`src/rtl/sram_access_ctrl.sv`:
```
// Burst request sequencer in front of the 16-bank SRAM address decoder.
// Issues one registered SRAM beat per cycle and returns read data through a fixed-latency pipeline.
module sram_access_ctrl #(
    parameter int unsigned AW = 18,
    parameter int unsigned DW = 32,
    parameter int unsigned LW = 4
) (
    input  logic          clk,
    input  logic          rst,
    input  logic          req_valid,
    output logic          req_ready,
    input  logic          req_write,
    input  logic [AW-1:0] req_addr,
    input  logic [LW-1:0] req_len,
    input  logic          wr_valid,
    output logic          wr_ready,
    input  logic [DW-1:0] wr_data,
    output logic          rd_valid,
    output logic [DW-1:0] rd_data,
    output logic          rd_last,
    output logic          busy,
    output logic [AW-1:0] A_out,
    output logic          WEN_out,
    output logic          CEN_out,
    output logic [DW-1:0] D_out,
    input  logic [DW-1:0] Q_in
);

    typedef enum logic [1:0] {
        IDLE  = 2'd0,
        RD    = 2'd1,
        WR    = 2'd2,
        DRAIN = 2'd3
    } state_t;

    state_t        state_q, state_d;
    logic [AW-1:0] addr_q, addr_d;
    logic [LW-1:0] len_q, len_d;
    logic [LW-1:0] cnt_q, cnt_d;

    logic [AW-1:0] a_d;
    logic [DW-1:0] d_d;
    logic          cen_d;
    logic          wen_d;

    // Read-beat tracking: stage 0 aligns with CEN_out, stage 1 with Q_in.
    logic          issue_rd, issue_last;
    logic          s0_valid, s0_last;
    logic          s1_valid, s1_last;
    logic          pipe_empty;

    assign pipe_empty = !(s0_valid || s1_valid);
    assign busy       = (state_q != IDLE) || !pipe_empty;

    // Next-state and next SRAM command.
    always_comb begin
        state_d    = state_q;
        addr_d     = addr_q;
        len_d      = len_q;
        cnt_d      = cnt_q;
        a_d        = A_out;
        d_d        = D_out;
        cen_d      = 1'b1;
        wen_d      = 1'b1;
        issue_rd   = 1'b0;
        issue_last = 1'b0;
        req_ready  = 1'b0;
        wr_ready   = 1'b0;

        case (state_q)
            IDLE: begin
                req_ready = pipe_empty;
                if (req_valid && pipe_empty) begin
                    addr_d  = req_addr;
                    len_d   = req_len;
                    cnt_d   = LW'(0);
                    state_d = req_write ? WR : RD;
                end
            end
            RD: begin
                cen_d    = 1'b0;
                a_d      = addr_q;
                addr_d   = AW'(addr_q + AW'(1));
                cnt_d    = LW'(cnt_q + LW'(1));
                issue_rd = 1'b1;
                if (cnt_q == len_q) begin
                    issue_last = 1'b1;
                    state_d    = DRAIN;
                end
            end
            WR: begin
                wr_ready = 1'b1;
                if (wr_valid) begin
                    cen_d  = 1'b0;
                    wen_d  = 1'b0;
                    a_d    = addr_q;
                    d_d    = wr_data;
                    addr_d = AW'(addr_q + AW'(1));
                    cnt_d  = LW'(cnt_q + LW'(1));
                    if (cnt_q == len_q) begin
                        state_d = IDLE;
                    end
                end
            end
            DRAIN: begin
                if (pipe_empty) begin
                    state_d = IDLE;
                end
            end
            default: begin
                state_d = IDLE;
            end
        endcase
    end

    // State, SRAM command registers and read return pipeline.
    always_ff @(posedge clk) begin
        if (rst) begin
            state_q  <= IDLE;
            addr_q   <= '0;
            len_q    <= '0;
            cnt_q    <= '0;
            A_out    <= '0;
            D_out    <= '0;
            CEN_out  <= 1'b1;
            WEN_out  <= 1'b1;
            s0_valid <= 1'b0;
            s0_last  <= 1'b0;
            s1_valid <= 1'b0;
            s1_last  <= 1'b0;
            rd_valid <= 1'b0;
            rd_last  <= 1'b0;
            rd_data  <= '0;
        end else begin
            state_q  <= state_d;
            addr_q   <= addr_d;
            len_q    <= len_d;
            cnt_q    <= cnt_d;
            A_out    <= a_d;
            D_out    <= d_d;
            CEN_out  <= cen_d;
            WEN_out  <= wen_d;
            s0_valid <= issue_rd;
            s0_last  <= issue_last;
            s1_valid <= s0_valid;
            s1_last  <= s0_last;
            rd_valid <= s1_valid;
            rd_last  <= s1_valid && s1_last;
            if (s1_valid) begin
                rd_data <= Q_in;
            end
        end
    end

endmodule
```
`config.mk`:
```
export PLATFORM = asap7
export DESIGN_NAME = sram_access_ctrl
export DESIGN_NICKNAME = d
export VERILOG_FILES = /design/src/rtl/sram_access_ctrl.sv
export SDC_FILE = /design/constraint.sdc
export NUM_CORES = 1
export LEC_CHECK = 0
export ABC_AREA = 1
export BUFFER_PORTS_ARGS = -buffer_cell BUFx3_ASAP7_75t_R
export CORE_ASPECT_RATIO = 0.7
export CORE_MARGIN = 1
export CORE_UTILIZATION = 53
export CORNER = WC
export CTS_CLUSTER_SIZE = 14
export DETAILED_ROUTE_END_ITERATION = 7
export PLACE_DENSITY = 0.88
export SETUP_SLACK_MARGIN = 40.0
export SLEW_MARGIN = 20
export SYNTH_ARGS = -nofsm -noshare
export SYNTH_HDL_FRONTEND = slang
export SYNTH_SLANG_ARGS = --single-unit
export TNS_END_PERCENT = 1
```
`constraint.sdc`:
```
# times in ps, capacitances in fF
create_clock -name clk -period 520 [get_ports clk]
set_clock_uncertainty 20 [all_clocks]
set_input_delay 78 -clock clk [delete_from_list [all_inputs] [get_ports clk]]
set_output_delay 78 -clock clk [all_outputs]
set_load 0.5 [all_outputs]
```
==> run summary, run 1 <==
sequential area share after synthesis: 0.440
Die Span X: 16.5 um
GRT Total Usage: 0.116
crit path from: state_q[0]
min-delay worst type: input port to flop
Multi-input gate area: 35.8 sq um
Pwr Total: 0.000991 W
clock latency on the worst-skew pair: 121 ps
clk buf depth: 2
vias in the first global route: 6222
final net count: 972
share of layout cells above drive strength 1: 0.571
Slew @ Worst Pin: 201 ps
P per Cell Area: 9370 nW/um^2
final wirelength: 1.87 mm
starting density of the core: 0.541
design area: 106 sq um
First-pass DRT Iterations: 4
H-tree lvl count: 4
Clock transition at path regs: 20 ps
Layout area overhead: 35.1%
#FFs+latches synth: 118
Final period util: 0.909
Slew Limit Fails: 0
RSZ-0062 raised after global routing: true
CTS tree: done
Detail Route Antenna Nets: 0
endpoint class of the critical path: flop
max_cap viols: 0
vias: 6292
CP Launch Type: flop
run status: finished, final reports clean
M4 WL: 219 um
final hold viol count: 0
core area: 145 sq um
largest net degree at the start of global routing: 41
wire per inst: 1.94 um
number of synthesis warnings: 1
Leakage: 1500 nW
commonest non-fill, non-tap cell in the layout: BUFx3
Routed M3 length: 890 um
fmax: 2110 MHz
Min Hold Slack: 12.1 ps
Area after DPL: 94.1 sq um
Post-Route Utilization: 0.732
row count: 37
min-delay src: req_len[1]
crit path DAT: 545 ps
TritonCTS Buffers: 17
IO Count: 180
Total Negative Setup Slacks: 0 ps
sequential standard cell area: 34.4 sq um
critical path class: flop to flop
most frequent cells in the layout: BUFx3, OA21x2, DFFHQNx1
DR vias/cell: 6.53
Final HPWL DP: 1.32 mm
Slew headroom: 0.370
WL M2: 651 um
Die ar.: 201 sq um
syn_nets: 708
Post-Syn Area: 78.3 sq um
Synth cell types: 28
die height: 12.2 um
Final Wtd Congestion: 0.551
Mean Syn Cell Area: 0.127 sq um
GR Overflow Total: 0
fillers: 637
port bufs: 179
first-pass GRT wire length: 2.97 mm
clk root buf: BUFx4
antenna cell count: 0
Final setup violation count: 0
reg2reg start: state_q[0]
clk sinks: 118
critical path data required time: 592 ps
critical path fanouts, max: 22
DRC: 0
maximum vdd drop: 3.70 mV
initial DRC count: 148
Mapped Cells: 617
crit path time final: 473 ps
-- sequential cells by signal (all words and copies together), names as in the netlist --
name      count
A_out        18
CEN_out       1
D_out        32
WEN_out       1
addr_q       18
cnt_q         4
len_q         4
rd_data      32
rd_last       1
rd_valid      1
s0_last       1
s0_valid      1
s1_last       1
s1_valid      1
state_q       2
-- final timing paths --
kind,slack (ps),to,depth (start not counted)
hold / removal,12,len_q[1],3
hold reg to reg,54,s1_last,1
setup reg to reg,47,state_q[1],8
setup / recovery,47,state_q[1],8
-- cells in the mapped netlist --
cell type,number,area [sq um]
OA21x2,150,15.3
DFFHQNx1,118,34.4
INVx1,108,4.72
AO21x1,36,3.15
BUFx2,35,2.55
NAND2x1,34,2.97
AOI21x1,30,3.50
NOR2x1,26,2.27
OAI21x1,15,1.75
AND2x2,9,0.787
AND3x1,7,0.612
OA211x2,6,0.700
NAND3x1,5,0.802
OR2x2,4,0.350
OR3x1,4,0.350
XOR2x2,4,0.642
AOI211x1,3,0.525
BUFx3,3,0.262
INVx2,3,0.175
NAND2x2,3,0.437
NOR2x2,3,0.437
XNOR2x2,3,0.481
AND2x4,2,0.292
BUFx6f,2,0.292
AO22x1,1,0.131
BUFx4f,1,0.117
INVx3,1,0.0729
NOR3x1,1,0.160
-- worst max-delay path, cell delays in order (launching register included) --
cell	delay [ps]
DFFHQNx1	91
INVx3	35
NOR2x2	30
NAND2x2	42
AND2x4	54
AND2x6	63
NAND2x1	41
AO21x1	45
AOI21x1	18
-- metrics by stage --
stage / setup slack (ps) / std cells
2_1_floorplan: 90.0 / 617
3_3_place_gp: 37.0 / 842
3_5_place_dp: 24.2 / 842
4_1_cts: 49.2 / 962
5_1_grt: 34.4 / 964
6_report: 47.2 / 964
-- where the power goes --
group / switching (W) / internal, W / total [W]
Clock: 0.0000799 / 0.000138 / 0.000218
Combinational: 0.000211 / 0.000207 / 0.000419
Sequential: 0.0000376 / 0.000316 / 0.000354
Total: 0.000329 / 0.000661 / 0.000991
-- final cells by class --
class                   count  area share
clock buffers              26      0.0430
multi-input cells         346       0.339
flip-flops and latches    118       0.326
inverters                 112      0.0474
clock inverters             2     0.00138
well taps                  74      0.0204
repair buffers            286       0.224
-- metal layers --
layer	part of all wire	global-route usage
M2	0.35	0.248
M3	0.48	0.227
M4	0.12	0.0442
M5	0.059	0.0508
M6	0	0
M7	0	0
-- what timing repair did --
item / in CTS / in global routing
endpoints found under the setup margin: 2 / 5
setup buffers: 1 / 2
hold buffers: 91 / 0
resized for setup: 3 / 1
endpoints found under the hold margin: 85 / 0
-- logic make-up after synthesis --
group / after synthesis / synth area share
buf+inv: 153 / 0.105
compound gates: 241 / 0.320
flops: 118 / 0.440
xor+xnor: 7 / 0.0143
simple gates: 98 / 0.121
Note: power is estimated with default switching activity, not from simulation.
==> inputs of run 2 (changes only) <==
--- a/config.mk
+++ b/config.mk
@@ -9,11 +9,11 @@
 export BUFFER_PORTS_ARGS = -buffer_cell BUFx3_ASAP7_75t_R
 export CORE_ASPECT_RATIO = 0.7
 export CORE_MARGIN = 1
-export CORE_UTILIZATION = 53
+export CORE_UTILIZATION = 57
 export CORNER = WC
 export CTS_CLUSTER_SIZE = 14
 export DETAILED_ROUTE_END_ITERATION = 7
-export PLACE_DENSITY = 0.88
+export PLACE_DENSITY = 0.93
 export SETUP_SLACK_MARGIN = 40.0
 export SLEW_MARGIN = 20
 export SYNTH_ARGS = -nofsm -noshare
==> constraint.sdc (replaced) <==
# times in ps, capacitances in fF
create_clock -name clk -period 555 [get_ports clk]
set_clock_uncertainty 20 [all_clocks]
set_input_delay 83.25 -clock clk [delete_from_list [all_inputs] [get_ports clk]]
set_output_delay 83.25 -clock clk [all_outputs]
set_load 0.5 [all_outputs]
==> run 2 against run 1 <==
Against the previous run:
- critical path depth stayed put
- clock power grew 25%
- non-clock buffer count is 10 lower
- setup slack improved by 11 ps
- maximum frequency decreased by 4.9%
- global-route usage grew 0.83 points
- cell count decreased by 0.83%
- flip-flop and latch count is the same
- utilization up 5.6 points
- die area fell by 6.0%
- wire length increased by 1.8%
- sequential share of layout area decreased by 0.29 points
- largest cell class unchanged
==> run summary, run 2 (synthesis results as in run 1) <==
Total Negative Setup Slacks: 0 ps (unchanged)
worst setup path endpoint: state_q[0]
final hold viol count: 0 (unchanged)
H-tree lvl count: 4 (unchanged)
crit path time final: 497 ps (+24.1 ps)
Final HPWL DP: 1.28 mm (-3.1%)
Die Span X: 16.0 um (-3.1%)
share of layout cells above drive strength 1: 0.564 (-0.00631)
starting density of the core: 0.578 (+0.0366)
Routed M3 length: 914 um (+2.7%)
max_cap viols: 0 (unchanged)
First-pass DRT Iterations: 4 (unchanged)
run status: finished, final reports clean
largest net degree at the start of global routing: 39 (-4.9%)
row count: 36 (-2.7%)
Top Usage Layer GRT: M2
vias: 6441 (+2.4%)
postcts setup bufs: 0 (-1)
CTS tree: done
final net count: 962 (-1.0%)
critical path fanouts, max: 22 (unchanged)
die height: 11.8 um (-3.0%)
min-delay worst type: input port to flop
RSZ-0062 raised after global routing: false
clk sinks: 118 (unchanged)
Layout area overhead: 36.3%
initial DRC count: 114 (-23%)
final wirelength: 1.90 mm (+1.8%)
port bufs: 179 (unchanged)
DR vias/cell: 6.74 (+3.2%)
fmax: 2010 MHz (-4.9%)
CP Launch Type: flop
endpoint class of the critical path: flop
Multi-input gate area: 35.7 sq um (-0.41%)
most frequent cells in the layout: BUFx3, OA21x2, DFFHQNx1
IO Count: 180 (unchanged)
clk root buf: BUFx4
fillers: 538 (-16%)
Final Wtd Congestion: 0.577 (+4.6%)
antenna cell count: 0 (unchanged)
crit path DAT: 575 ps (+30 ps)
post_cts resized: 0 (-3)
sequential standard cell area: 34.4 sq um (about the same)
Worst R2R End: state_q[0]
TritonCTS Buffers: 17 (unchanged)
Slew headroom: 0.355 (-0.0154)
critical path class: flop to flop
GRT Total Usage: 0.124 (+0.00829)
WL M2: 673 um (+3.4%)
M4 WL: 196 um (-11%)
Leakage: 1520 nW (+1.7%)
flop2flop setup slack: 58 ps (+11 ps)
maximum vdd drop: 3.79 mV (+2.4%)
DRC: 0 (unchanged)
grt M2 use: 0.262 (+0.0138)
reg2reg start: state_q[0]
Die ar.: 189 sq um (-6.0%)
clock latency on the worst-skew pair: 122 ps (about the same)
Min Hold Slack: 3.91 ps (-8.23 ps)
core area: 135 sq um (-6.3%)
P per Cell Area: 9300 nW/um^2 (-0.80%)
clk buf depth: 2 (unchanged)
Worst Reg-to-Reg Cells: 8 (unchanged)
Clock transition at path regs: 21 ps (about the same)
Slew Limit Fails: 0 (unchanged)
critical path data required time: 633 ps (+41 ps)
commonest non-fill, non-tap cell in the layout: BUFx3
GR Overflow Total: 0 (unchanged)
first-pass GRT wire length: 3.00 mm (+1.1%)
M3 Use GR: 0.253 (+0.0260)
crit path from: state_q[0]
Final setup violation count: 0 (unchanged)
Detail Route Antenna Nets: 0 (unchanged)
Slew @ Worst Pin: 206 ps (+4.94 ps)
wire per inst: 1.99 um (+2.6%)
largest registers: D_out: 32 flops, rd_data: 32 flops
M4 Usage GRT: 0.0385 (-0.00576)
cts hold-fix bufs: 83 (-8.8%)
vias in the first global route: 6170 (-0.84%)
Final period util: 0.895 (-0.0138)
[run 2: layer usage]
| layer | vias to the layer above | share of wire |
|---|---|---|
| M6 | 0 | 0 |
| M7 | - | 0 |
| M3 | 476 | 0.48 |
| M4 | 141 | 0.10 |
| M2 | 3339 | 0.35 |
| M5 | 0 | 0.063 |
| M1 | 2485 | - |
[run 2: power breakdown]
part | leakage, nW | internal (W) | switching [W]
sequential | 313 | 0.000295 | 0.0000365
combinational | 1070 | 0.000190 | 0.000197
clock | 135 | 0.000186 | 0.0000853
total | 1520 | 0.000671 | 0.000319
[run 2: cell type report]
cell class / instances / share of cell area
Clock buffer: 27 / 0.0574
Clock inverter: 5 / 0.00383
Inverter: 112 / 0.0470
Multi-Input combinational cell: 346 / 0.334
Sequential cell: 118 / 0.323
Tap cell: 72 / 0.0197
Timing Repair Buffer: 276 / 0.215
[run 2: per-stage QoR]
step	worst slack (ps)	cell area, sq um	cells	utilization	total power [W]
2_1_floorplan	125	78.3	617	-	0.000629
3_3_place_gp	78.3	93.8	837	0.693	0.000706
3_5_place_dp	66.3	93.8	837	0.693	0.000713
4_1_cts	66.3	106	952	0.785	0.000989
5_1_grt	46.0	107	956	0.788	0.00102
6_report	58.0	107	956	0.788	0.000992
[run 2: how the worst min path moves through the flow]
stage	startpoint	to	slack, ps	cells after the start
2_1_floorplan	s0_last	s1_last	52	1
3_3_place_gp	s0_last	s1_last	53	1
3_5_place_dp	s0_last	s1_last	53	1
4_1_cts	req_addr[7]	addr_q[7]	0.4	4
5_1_grt	req_addr[17]	addr_q[17]	1	4
6_report	req_addr[17]	addr_q[17]	4	4
[run 2: critical path, stage by stage, from the launching register on]
cell and delay, ps:
DFFHQNx1 105, INVx3 38, NOR2x2 31, NAND2x2 53
AND2x4 51, AND2x4 61, NAND2x1 45, AO21x1 46
AOI21x1 18
